**src/rtl/clock_display_scan.sv**
```systemverilog
// Six-digit multiplexed 7-segment scanner for the alarm clock display.
// Optional macro CLOCK_DISPLAY_LZB_EN blanks a zero hour-tens digit.
module clock_display_scan #(
  parameter int REFRESH_DIV = 50000,
  parameter int GUARD       = 2,
  parameter int BLINK_TICKS = 500
) (
  input  logic       clk,
  input  logic       reset,
  input  logic [1:0] hour_msb,
  input  logic [3:0] hour_lsb,
  input  logic [3:0] min_msb,
  input  logic [3:0] min_lsb,
  input  logic [3:0] sec_msb,
  input  logic [3:0] sec_lsb,
  input  logic       alarm,
  output logic [5:0] an_n,
  output logic [6:0] seg_n,
  output logic       dp_n
);

  localparam int CW =
    (REFRESH_DIV > 1) ? $clog2(REFRESH_DIV) : 1;
  localparam int BW =
    (BLINK_TICKS > 1) ? $clog2(BLINK_TICKS) : 1;

  logic [CW-1:0]      r_cnt;
  logic [2:0]         r_idx;
  logic [BW-1:0]      r_bcnt;
  logic               r_phase;
  logic [5:0][3:0]    r_lat;

  logic               w_tick;
  logic               w_guard;
  logic               w_blank;
  logic               w_lzb;
  logic [3:0]         w_dig;
  logic [6:0]         w_seg;
  logic [5:0]         w_an_nxt;
  logic [6:0]         w_seg_nxt;
  logic               w_dp_nxt;

  assign w_tick  = (r_cnt == CW'(REFRESH_DIV - 1));
  assign w_guard = (r_cnt < CW'(GUARD));
  // Gate with the live alarm so dropping it restores the display at once
  assign w_blank = r_phase & alarm;
  assign w_dig   = r_lat[r_idx];

  always_ff @(posedge clk or posedge reset) begin
    if (reset) begin
      r_cnt <= '0;
      r_idx <= '0;
    end else if (w_tick) begin
      r_cnt <= '0;
      r_idx <= (r_idx == 3'd5) ? 3'd0 : r_idx + 3'd1;
    end else begin
      r_cnt <= r_cnt + 1'b1;
    end
  end

  // Whole-frame snapshot keeps a frame from mixing two different times
  always_ff @(posedge clk or posedge reset) begin
    if (reset) begin
      r_lat <= '0;
    end else if (w_tick && r_idx == 3'd5) begin
      r_lat[0] <= sec_lsb;
      r_lat[1] <= sec_msb;
      r_lat[2] <= min_lsb;
      r_lat[3] <= min_msb;
      r_lat[4] <= hour_lsb;
      r_lat[5] <= {2'b00, hour_msb};
    end
  end

  always_ff @(posedge clk or posedge reset) begin
    if (reset) begin
      r_bcnt  <= '0;
      r_phase <= 1'b0;
    end else if (!alarm) begin
      r_bcnt  <= '0;
      r_phase <= 1'b0;
    end else if (w_tick) begin
      if (r_bcnt == BW'(BLINK_TICKS - 1)) begin
        r_bcnt  <= '0;
        r_phase <= ~r_phase;
      end else begin
        r_bcnt <= r_bcnt + 1'b1;
      end
    end
  end

  always_comb begin
    w_seg = 7'b0111111;
    unique case (w_dig)
      4'd0: w_seg = 7'b1000000;
      4'd1: w_seg = 7'b1111001;
      4'd2: w_seg = 7'b0100100;
      4'd3: w_seg = 7'b0110000;
      4'd4: w_seg = 7'b0011001;
      4'd5: w_seg = 7'b0010010;
      4'd6: w_seg = 7'b0000010;
      4'd7: w_seg = 7'b1111000;
      4'd8: w_seg = 7'b0000000;
      4'd9: w_seg = 7'b0010000;
      default: w_seg = 7'b0111111;
    endcase
  end

  always_comb begin
    w_lzb = 1'b0;
`ifdef CLOCK_DISPLAY_LZB_EN
    w_lzb = (r_idx == 3'd5) && (r_lat[5] == 4'd0);
`endif
  end

  always_comb begin
    w_an_nxt  = 6'b111111;
    w_seg_nxt = w_seg;
    w_dp_nxt  = ~((r_idx == 3'd2) || (r_idx == 3'd4));
    if (!(w_guard || w_blank))
      w_an_nxt = ~(6'd1 << r_idx);
    if (w_lzb) begin
      w_seg_nxt = 7'b1111111;
      w_dp_nxt  = 1'b1;
    end
  end

  always_ff @(posedge clk or posedge reset) begin
    if (reset) begin
      an_n  <= 6'b111111;
      seg_n <= 7'b1111111;
      dp_n  <= 1'b1;
    end else begin
      an_n  <= w_an_nxt;
      seg_n <= w_seg_nxt;
      dp_n  <= w_dp_nxt;
    end
  end

endmodule

```
**config.mk**
```make
export PLATFORM = ihp-sg13g2
export DESIGN_NAME = clock_display_scan
export DESIGN_NICKNAME = d
export VERILOG_FILES = /design/src/rtl/clock_display_scan.sv
export SDC_FILE = /design/constraint.sdc
export NUM_CORES = 1
export LEC_CHECK = 0
export BUFFER_PORTS_ARGS = -buffer_cell sg13g2_buf_2
export CORE_ASPECT_RATIO = 1.25
export CORE_UTILIZATION = 45
export DETAILED_ROUTE_END_ITERATION = 8
export PLACE_DENSITY = 0.69
export SLEW_MARGIN = 30
export SYNTH_ARGS = -nofsm -noshare
export SYNTH_HDL_FRONTEND = slang
export SYNTH_SLANG_ARGS = --single-unit
```
**constraint.sdc**
```tcl
create_clock -name clk -period 1.6 [get_ports clk]
set_input_delay 0.32 -clock clk [delete_from_list [all_inputs] [get_ports clk]]
set_output_delay 0.32 -clock clk [all_outputs]
set_load 0.02 [all_outputs]
```
==> results of run 1 <==
## sequential cells by signal (all words and copies together), names as in the netlist
register / cells
seg_n: 7
r_cnt: 16
r_idx: 3
r_lat: 22
r_phase: 1
dp_n: 1
r_bcnt: 9
an_n: 6
## synthesized netlist by cell type
cell	n	share of area [%]
sg13g2_nand4_1	8	1.6
sg13g2_and4_1	4	1.1
sg13g2_nor4_1	4	0.79
sg13g2_a21o_1	2	0.46
sg13g2_a21oi_1	16	2.6
sg13g2_dfrbpq_1	65	58
sg13g2_mux2_1	29	9.5
sg13g2_nor2b_1	5	0.82
sg13g2_buf_2	3	0.49
sg13g2_xnor2_1	15	3.9
sg13g2_and3_2	1	0.23
sg13g2_xor2_1	6	1.6
sg13g2_and2_1	10	1.6
sg13g2_nand3_1	9	1.5
sg13g2_inv_1	27	2.7
sg13g2_nor3_1	11	1.8
sg13g2_or2_1	1	0.16
sg13g2_o21ai_1	12	2.0
sg13g2_a221oi_1	1	0.26
sg13g2_nor3_2	3	0.89
sg13g2_buf_1	4	0.53
sg13g2_nand3b_1	2	0.46
sg13g2_a22oi_1	3	0.59
sg13g2_or3_1	1	0.23
sg13g2_nor2_1	15	2.0
sg13g2_buf_8	2	0.86
sg13g2_nand2_1	20	2.6
sg13g2_nand2b_1	6	0.99
## power breakdown
group | total, W | switching (W) | internal (W)
Clock | 0.00124 | 0.000459 | 0.000780
Combinational | 0.0000492 | 0.0000285 | 0.0000206
Sequential | 0.00216 | 0.000000000000000000202 | 0.00216
Total | 0.00345 | 0.000487 | 0.00296
## cells in the final DEF (no fill, tap or decap), drive strengths merged, types with 12 or more instances in the layout
master and instances:
a21oi 16, buf 90, dfrbpq 65, inv 42, mux2 29, nand2 20, nor2 15, nor3 14
o21ai 12, xnor2 15
## worst min path at each step
stage,slack [ps],end,cells past startpoint
3_3_place_gp,290,r_cnt[7],1
3_5_place_dp,290,r_cnt[13],1
2_1_floorplan,270,r_cnt[13],1
5_1_grt,150,r_lat[3],2
6_report,180,r_lat[20],2
4_1_cts,160,r_lat[20],2
## final cells by class
class	count	area, um2
Clock buffer	17	391.9
Clock inverter	15	81.65
Fill cell	667	5394
Inverter	27	148.8
Multi-Input combinational cell	184	2081
Sequential cell	65	3184
Timing Repair Buffer	73	620.5
## metal layers
metal,part of all wire (%),global-route usage [%],vias up
Metal1,-,-,1199
Metal2,57,14.33,910
Metal4,0.96,0,0
Metal3,42,8.880,20
Metal5,0,0,-
## through the flow
stage                     std cells  setup WS [ps]  util (%)
final                           381          172.5     54.68
after global routing            381          36.78     54.68
after global placement          349          225.0     50.70
after detailed placement        349          199.5     50.70
after floorplan                 285          257.8         -
after CTS                       381          177.5     54.68
## cells by family (layout without fill, tap and decap cells)
family,count (synthesis),count (layout),synth area share [%]
flops,65,65,57.73
mux,29,29,9.540
compound gates,34,34,5.919
buf+inv,36,132,4.540
xor+xnor,21,21,5.526
simple gates,100,100,16.74
==> out/qor.txt, run 1 <==
fin crit period: 1428 ps
Post-Synthesis Cell Area: 5516 um2
Achievable Freq: 700.5 MHz
RD Place Congestion: 0.4802
number of gates resized after cts: 0
all-layer global routing usage: 5.672%
remaining routing DRC violations: 0
number of detailed-routing iterations run before antenna repair: 4
Crit. End Element: flip-flop
number of flip-flops and latches in the synthesized netlist: 65
total power density per cell area: 530.0 nW/um2
Crit-path slowest cell: sg13g2_nor4_1
total number of placement rows: 32
Clock Root Buffer: sg13g2_buf_4
tapcells inserted: 0
Syn Nets: 310
worst supply voltage drop on vdd: 0.003835 V
Cell Chain, Critical Path: nor4_1 > nand2_1 > nor3_2 > buf_1 > buf_1 > nand4_1 > a21oi_1
YS warnings: 1
H-tree Lvls: 4
final setup fails: 0
amount of wire on Metal3 after detailed routing: 3.344 mm
final antenna-violating net count: 0
HPWL reported at the end of detailed placement: 6.144 mm
TritonCTS clock tree: done
fraction of the yosys area taken by sequential cells: 57.73%
worst min-delay path category: input pin to flip-flop
post-CTS repair timing setup buffer count: 0
Critical Path AT: 1630 ps
Layout Area Growth over Synthesis: 17.99%
Critical Setup Path Class: flip-flop to flip-flop
via/cell ratio: 5.588
wire length on Metal2: 4.615 mm
startpoint of the worst-slack reg-to-reg timing path: r_cnt[11]
die outline height: 158.8 um
Crit. Startpoint: r_cnt[11]
maximum number of pins on one net before global-route repair: 17
Post-Layout Inst Area: 6508 um2
I/O Buffers: 38
worst path required time: 1800 ps
cell count along the critical path: 7
maximum clock insertion buffer count: 2
unrepaired setup endpoints after global routing: false
final-report max-slew violation count: 0
WL final: 8.037 mm
Top cell by count, worst path: sg13g2_buf_1
Worst Reg2Reg Path Length in Cells: 7
origin of the worst min-delay path: hour_msb[0]
via count: 2129
WHS: 180.4 ps
Starting Density: 46.34%
Setup crit end: r_bcnt[6]
Die W: 134.0 um
post-synthesis cell type count: 28
number of violations of the max-capacitance limit: 0
number of buffers added by the clock tree synthesis step: 17
length of routed Metal4 wiring: 77 um
hold bufs inserted after CTS: 0
CP max stage delay: 220 ps
Congestion Overflow GR: 0
setup slack of the worst register-to-register path: 170 ps
violated checks: max-fanout violations
nature of the critical path startpoint: flip-flop
number of design-rule violations left by the first detailed-router iteration: 77
final-layout setup total negative slack: 0 ps
max_slew headroom: 81.55%
clk_skew: 4.037 ps
measured slew at the worst slew-check pin: 462.7 ps
clock slew seen by the registers of the worst setup and hold paths: 30 ps
final routed wire length divided by cell count: 21.09 um
synthesized instance count: 285
clock latency of the later-clocked register in the worst-skew pair: 330 ps
number of max-fanout violations in the final report: 1
I/O pin count: 39
Core Area: 11900 um2
dominant delay contributor by cell family on the critical path: simple AND/OR/NAND/NOR gates
sum of buffers and inverters on the critical path: 2
post-detailed-placement cell area: 6035 um2
number of global-route vias before repair: 2324
number of diodes: 0
number of antenna violations at the first check in global routing: 0
total clock sinks: 65
number of endpoints with negative hold slack in the final report: 0
Tcrit/Tclk final: 89.22%
die footprint: 21280 um2
worst-path fanout max: 8
result of the run: complete, but fails checks
Total Power Consumption: 0.003449 W
net total in the final layout: 393
share of cells above drive strength 1: 16.80%
first-pass GRT wire length: 13.69 mm
endpoint of the most critical register-to-register path: r_bcnt[6]
mean area per synthesized cell: 19.35 um2
leakage power summed over all cells: 367.4 nW
No activity file was read; power rests on OpenSTA's default activity.
==> run 2, diff against run 1 <==
--- a/config.mk
+++ b/config.mk
@@ -5,12 +5,14 @@
 export SDC_FILE = /design/constraint.sdc
 export NUM_CORES = 1
 export LEC_CHECK = 0
+export ABC_AREA = 1
 export BUFFER_PORTS_ARGS = -buffer_cell sg13g2_buf_2
+export CELL_PAD_IN_SITES_DETAIL_PLACEMENT = 0
+export CELL_PAD_IN_SITES_GLOBAL_PLACEMENT = 1
 export CORE_ASPECT_RATIO = 1.25
-export CORE_UTILIZATION = 45
+export CORE_UTILIZATION = 42
 export DETAILED_ROUTE_END_ITERATION = 8
-export PLACE_DENSITY = 0.69
-export SLEW_MARGIN = 30
+export PLACE_DENSITY_LB_ADDON = 0.1
 export SYNTH_ARGS = -nofsm -noshare
 export SYNTH_HDL_FRONTEND = slang
 export SYNTH_SLANG_ARGS = --single-unit
==> out/qor.txt, run 2 <==
number of diodes: 0
post-synthesis cell type count: 23
fraction of the yosys area taken by sequential cells: 60.25%
HPWL reported at the end of detailed placement: 6.387 mm
maximum clock insertion buffer count: 2
worst-path fanout max: 6
final routed wire length divided by cell count: 20.83 um
share of cells above drive strength 1: 17.83%
Critical Setup Path Class: flip-flop to flip-flop
total power density per cell area: 570.2 nW/um2
sum of buffers and inverters on the critical path: 0
I/O Buffers: 38
setup slack of the worst register-to-register path: 190 ps
count leader, synth: sg13g2_dfrbpq_1
Filler Cell Count: 700
number of max-fanout violations in the final report: 1
Total Power Consumption: 0.003601 W
Starting Density: 43.77%
synthesized instance count: 293
most area-hungry cell type in the Yosys netlist: sg13g2_dfrbpq_1
first-pass GRT wire length: 13.27 mm
Cell Chain, Critical Path: nand2_2 > nor3_2 > nand3_1 > nand2_1 > nand2b_1 > nor2b_1 > nand2_1 > nor2b_1
share of the synthesized area in the top cell type: 60.25%
nature of the critical path startpoint: flip-flop
endpoint of the most critical register-to-register path: r_bcnt[7]
Worst Reg2Reg Path Length in Cells: 8
Critical Path AT: 1620 ps
Clock Root Buffer: sg13g2_buf_4
final-report max-slew violation count: 0
total clock sinks: 65
register with the most flip-flops: r_lat
Setup crit end: r_bcnt[7]
violated checks: max-fanout violations
Crit-path slowest cell: sg13g2_nand3_1
TritonCTS clock tree: done
Layout Area Growth over Synthesis: 19.50%
dominant delay contributor by cell family on the critical path: simple AND/OR/NAND/NOR gates
die footprint: 21710 um2
total number of placement rows: 32
H-tree Lvls: 4
YS warnings: 1
number of gates resized after cts: 0
net total in the final layout: 399
total instance count after detailed placement: 353
hold path cells: 2
Post-Synthesis Cell Area: 5285 um2
cell count along the critical path: 8
clock slew seen by the registers of the worst setup and hold paths: 30 ps
measured slew at the worst slew-check pin: 283.2 ps
Core Area: 12080 um2
tapcells inserted: 0
Post-Layout Cell Count: 387
unrepaired setup endpoints after global routing: false
number of flip-flops and latches in the synthesized netlist: 65
final-layout setup total negative slack: 0 ps
worst min-delay path category: input pin to flip-flop
number of detailed-routing iterations run before antenna repair: 6
clock latency of the later-clocked register in the worst-skew pair: 330 ps
max reg flops: 22
fin crit period: 1410 ps
final setup fails: 0
Top Registers: r_lat x22, r_cnt x16, r_bcnt x9
Syn Nets: 318
Crit. End Element: flip-flop
maximum number of pins on one net before global-route repair: 17
final antenna-violating net count: 0
startpoint of the worst-slack reg-to-reg timing path: r_cnt[1]
Die W: 135.3 um
max_slew headroom: 88.70%
Congestion Overflow GR: 0
WL final: 8.060 mm
number of violations of the max-capacitance limit: 0
result of the run: complete, but fails checks
via count: 2120
die outline height: 160.4 um
number of endpoints with negative hold slack in the final report: 0
mean area per synthesized cell: 18.04 um2
worst path required time: 1810 ps
via/cell ratio: 5.478
clk_skew: 3.247 ps
Crit. Startpoint: r_cnt[1]
commonest non-fill, non-tap cell in the layout: sg13g2_dfrbpq_1
remaining routing DRC violations: 0
Commonest cells post-synth: 65 x sg13g2_dfrbpq_1, 49 x sg13g2_inv_1, 32 x sg13g2_nand2_1, 26 x sg13g2_nor2_1, 22 x sg13g2_mux2_1
commonest cells after routing, fill and taps aside: 65 x sg13g2_dfrbpq_1, 63 x sg13g2_inv_1, 41 x sg13g2_buf_2, 32 x sg13g2_nand2_1, 26 x sg13g2_nor2_1
number of global-route vias before repair: 2263
CP max stage delay: 230 ps
I/O pin count: 39
cells taking the most area after synthesis: sg13g2_dfrbpq_1 60%, sg13g2_mux2_1 7.6%, sg13g2_inv_1 5.0%, sg13g2_nand2_1 4.4%, sg13g2_nor2_1 3.6%
number of design-rule violations left by the first detailed-router iteration: 94
Achievable Freq: 709.5 MHz
number of buffers added by the clock tree synthesis step: 17
Primary FF master, synth: sg13g2_dfrbpq_1
number of antenna violations at the first check in global routing: 0
Tcrit/Tclk final: 88.10%
WHS: 181.2 ps
worst supply voltage drop on vdd: 0.006423 V
all-layer global routing usage: 5.532%
leakage power summed over all cells: 390.6 nW
RD Place Congestion: 0.4957
[run 2: power breakdown]
group	internal (W)	switching [W]
Combinational	0.0000579	0.0000676
Sequential	0.00221	0.0000125
Clock	0.000780	0.000471
Total	0.00305	0.000551
[run 2: worst register-to-register path: stages (launching register included)]
cell             delay, ps
sg13g2_dfrbpq_1        210
sg13g2_nand2_2          90
sg13g2_nor3_2          170
sg13g2_nand3_1         230
sg13g2_nand2_1         160
sg13g2_nand2b_1        120
sg13g2_nor2b_1         130
sg13g2_nand2_1          90
sg13g2_nor2b_1          90
[run 2: routing by layer]
layer | wire length [um] | track usage [%] | part of all wire (%)
Metal2 | 4518 | 13.94 | 56
Metal3 | 3429 | 8.670 | 43
Metal4 | 98 | 0 | 1.2
Metal5 | 13 | 0 | 0.16
[run 2: cells by family after synthesis]
| logic type | after synthesis | synth area share [%] |
|---|---|---|
| and+or+nand+nor | 116 | 19.02 |
| DFF | 65 | 60.25 |
| buffers and inverters | 52 | 5.459 |
| AOI/OAI and AO/OA | 30 | 5.522 |
| muxes | 22 | 7.553 |
| xor gates and xnor gates | 8 | 2.197 |
[run 2: metrics by stage]
stage | setup slack [ps] | utilization, % | area, um2
after floorplan | 162.9 | - | 5287
after global placement | 175.2 | 48.26 | 5828
after detailed placement | 161.9 | 48.26 | 5828
after CTS | 152.0 | 52.18 | 6301
after global routing | 5.719 | 52.30 | 6316
final | 190.5 | 52.30 | 6316
[run 2: worst min path at each step]
stage	from	to	slack, ps
6_report	min_msb[2]	r_lat[14]	180
5_1_grt	hour_msb[1]	r_lat[21]	150
4_1_cts	hour_lsb[2]	r_lat[18]	160
3_5_place_dp	r_cnt[0]	r_cnt[0]	280
3_3_place_gp	r_phase	r_phase	280
2_1_floorplan	r_cnt[0]	r_cnt[0]	260
[run 2: repair_timing]
action / in CTS / in global routing
hold buffers: 0 / 0
setup endpoints to repair: 0 / 1
setup buffers: 0 / 2
[run 2: layout make-up]
type	count	area [um2]	area share (%)
inverters	49	268.5	4.252
multi-input cells	176	1813	28.70
clock buffers	17	391.9	6.205
repair buffers	65	577.0	9.135
clock inverters	15	81.65	1.293
flip-flops and latches	65	3184	50.42
==> run 3, diff against run 2 <==
--- a/config.mk
+++ b/config.mk
@@ -5,12 +5,12 @@
 export SDC_FILE = /design/constraint.sdc
 export NUM_CORES = 1
 export LEC_CHECK = 0
-export ABC_AREA = 1
+export ABC_CLOCK_PERIOD_IN_PS = 1600
 export BUFFER_PORTS_ARGS = -buffer_cell sg13g2_buf_2
 export CELL_PAD_IN_SITES_DETAIL_PLACEMENT = 0
 export CELL_PAD_IN_SITES_GLOBAL_PLACEMENT = 1
 export CORE_ASPECT_RATIO = 1.25
-export CORE_UTILIZATION = 42
+export CORE_UTILIZATION = 43
 export DETAILED_ROUTE_END_ITERATION = 8
 export PLACE_DENSITY_LB_ADDON = 0.1
 export SYNTH_ARGS = -nofsm -noshare
==> out/qor.txt, run 3 (synthesis gave the netlist of run 1 again) <==
length of routed Metal4 wiring: 95 um
worst supply voltage drop on vdd: 0.006738 V
post-CTS repair timing setup buffer count: 0
Die W: 136.3 um
clk_skew: 8.060 ps
number of endpoints with negative hold slack in the final report: 0
storage element area: 3184 um2
tapcells inserted: 0
worst path required time: 1810 ps
commonest non-fill, non-tap cell in the layout: sg13g2_dfrbpq_1
Top Registers: r_lat x22, r_cnt x16, r_bcnt x9
total power density per cell area: 530.7 nW/um2
uppermost layer routed: Metal4
Total Power Consumption: 0.003460 W
I/O Buffers: 38
commonest cells after routing, fill and taps aside: 65 x sg13g2_dfrbpq_1, 43 x sg13g2_buf_2, 41 x sg13g2_inv_1, 29 x sg13g2_mux2_1, 27 x sg13g2_buf_1
H-tree Lvls: 4
total number of placement rows: 33
number of design-rule violations left by the first detailed-router iteration: 98
startpoint of the worst-slack reg-to-reg timing path: r_cnt[8]
measured slew at the worst slew-check pin: 225.8 ps
Post-Layout Inst Area: 6521 um2
die outline height: 161.6 um
wire length on Metal2: 4.685 mm
final antenna-violating net count: 0
Clock Root Buffer: sg13g2_buf_4
first-pass GRT wire length: 13.92 mm
Critical Path AT: 1650 ps
final-report max-slew violation count: 0
die footprint: 22030 um2
max reg flops: 22
Crit. End Element: flip-flop
HPWL reported at the end of detailed placement: 6.344 mm
final routed wire length divided by cell count: 22.18 um
number of max-fanout violations in the final report: 1
Core Area: 12570 um2
violated checks: max-fanout violations
number of gates resized after cts: 0
endpoint of the most critical register-to-register path: r_lat[0]
unrepaired setup endpoints after global routing: false
origin of the worst min-delay path: hour_lsb[0]
max_slew headroom: 91.00%
number of antenna violations at the first check in global routing: 0
amount of wire on Metal3 after detailed routing: 3.647 mm
Filler Cell Count: 722
maximum clock insertion buffer count: 2
via/cell ratio: 5.634
remaining routing DRC violations: 0
worst min-delay path category: input pin to flip-flop
Worst Reg2Reg Path Length in Cells: 6
clock latency of the later-clocked register in the worst-skew pair: 330 ps
Layout Area Growth over Synthesis: 18.22%
leakage power summed over all cells: 410.8 nW
register with the most flip-flops: r_lat
final setup fails: 0
TritonCTS clock tree: done
RD Place Congestion: 0.4729
number of diodes: 0
number of violations of the max-capacitance limit: 0
hold bufs inserted after CTS: 0
result of the run: complete, but fails checks
area used by multi-input combinational logic: 2081 um2
WL final: 8.428 mm
hold path cells: 2
end point of the worst hold path: r_lat[16]
number of global-route vias before repair: 2313
worst-path fanout max: 8
net total in the final layout: 392
Congestion Overflow GR: 0
post-detailed-placement cell area: 6047 um2
nature of the critical path startpoint: flip-flop
final-layout setup total negative slack: 0 ps
fin crit period: 1442 ps
maximum number of pins on one net before global-route repair: 17
clock slew seen by the registers of the worst setup and hold paths: 30 ps
setup slack of the worst register-to-register path: 160 ps
Tcrit/Tclk final: 90.10%
all-layer global routing usage: 5.730%
share of cells above drive strength 1: 17.63%
via count: 2141
I/O pin count: 39
number of detailed-routing iterations run before antenna repair: 4
Critical Setup Path Class: flip-flop to flip-flop
total clock sinks: 65
Starting Density: 43.87%
number of buffers added by the clock tree synthesis step: 17
Achievable Freq: 693.7 MHz
-- run 3: cell count changes in the layout (fill, tap and decap cells not counted), sizes merged, moves of 6 or more --
cell,change
and2,+8
a21oi,+7
nor2b,-6
inv,-22
mux2,+7
nor2,-11
buf,+7
nand2,-15
xnor2,+9
-- run 3: per-stage QoR --
stage	util, %	hold WS [ps]	instances	worst slack (ps)
final	51.86	175.7	380	158.4
after global routing	51.86	137.9	380	3.066
after CTS	51.86	160.7	380	126.3
after detailed placement	48.10	290.9	348	145.3
after global placement	48.10	283.1	348	182.5
after floorplan	-	269.4	285	257.8
-- run 3: worst max-delay path by stage --
stage	slack [ps]	startpoint	endpoint	cells past startpoint
4_1_cts	130	r_cnt[8]	r_lat[0]	6
3_3_place_gp	180	r_cnt[11]	r_lat[7]	6
2_1_floorplan	260	r_cnt[1]	r_cnt[15]	6
3_5_place_dp	150	r_cnt[8]	r_lat[7]	6
5_1_grt	3	r_cnt[8]	r_lat[7]	6
6_report	160	r_cnt[8]	r_lat[0]	6
-- run 3: worst max-delay path: stages (launching register included) --
cell             delay (ps)
sg13g2_dfrbpq_1         210
sg13g2_and2_1           130
sg13g2_nand4_1          190
sg13g2_or3_1            220
sg13g2_nor3_2           200
sg13g2_buf_2            200
sg13g2_mux2_1           180
-- run 3: routing by layer --
layer / global-route usage, % / vias to the layer above
Metal4: 0 / 0
Metal2: 13.99 / 914
Metal1: - / 1208
Metal5: 0 / -
Metal3: 9.352 / 19
-- run 3: area by class of cell --
class / count / share of cell area [%]
Inverter: 27 / 2.282
Clock buffer: 17 / 6.010
Timing Repair Buffer: 72 / 9.711
Sequential cell: 65 / 48.83
Clock inverter: 15 / 1.252
Multi-Input combinational cell: 184 / 31.91
-- run 3: power by group --
part,switching (W),internal [W],total (W)
Combinational,0.0000291,0.0000213,0.0000504
Sequential,0.000000000000000000204,0.00216,0.00216
Clock,0.000469,0.000780,0.00125
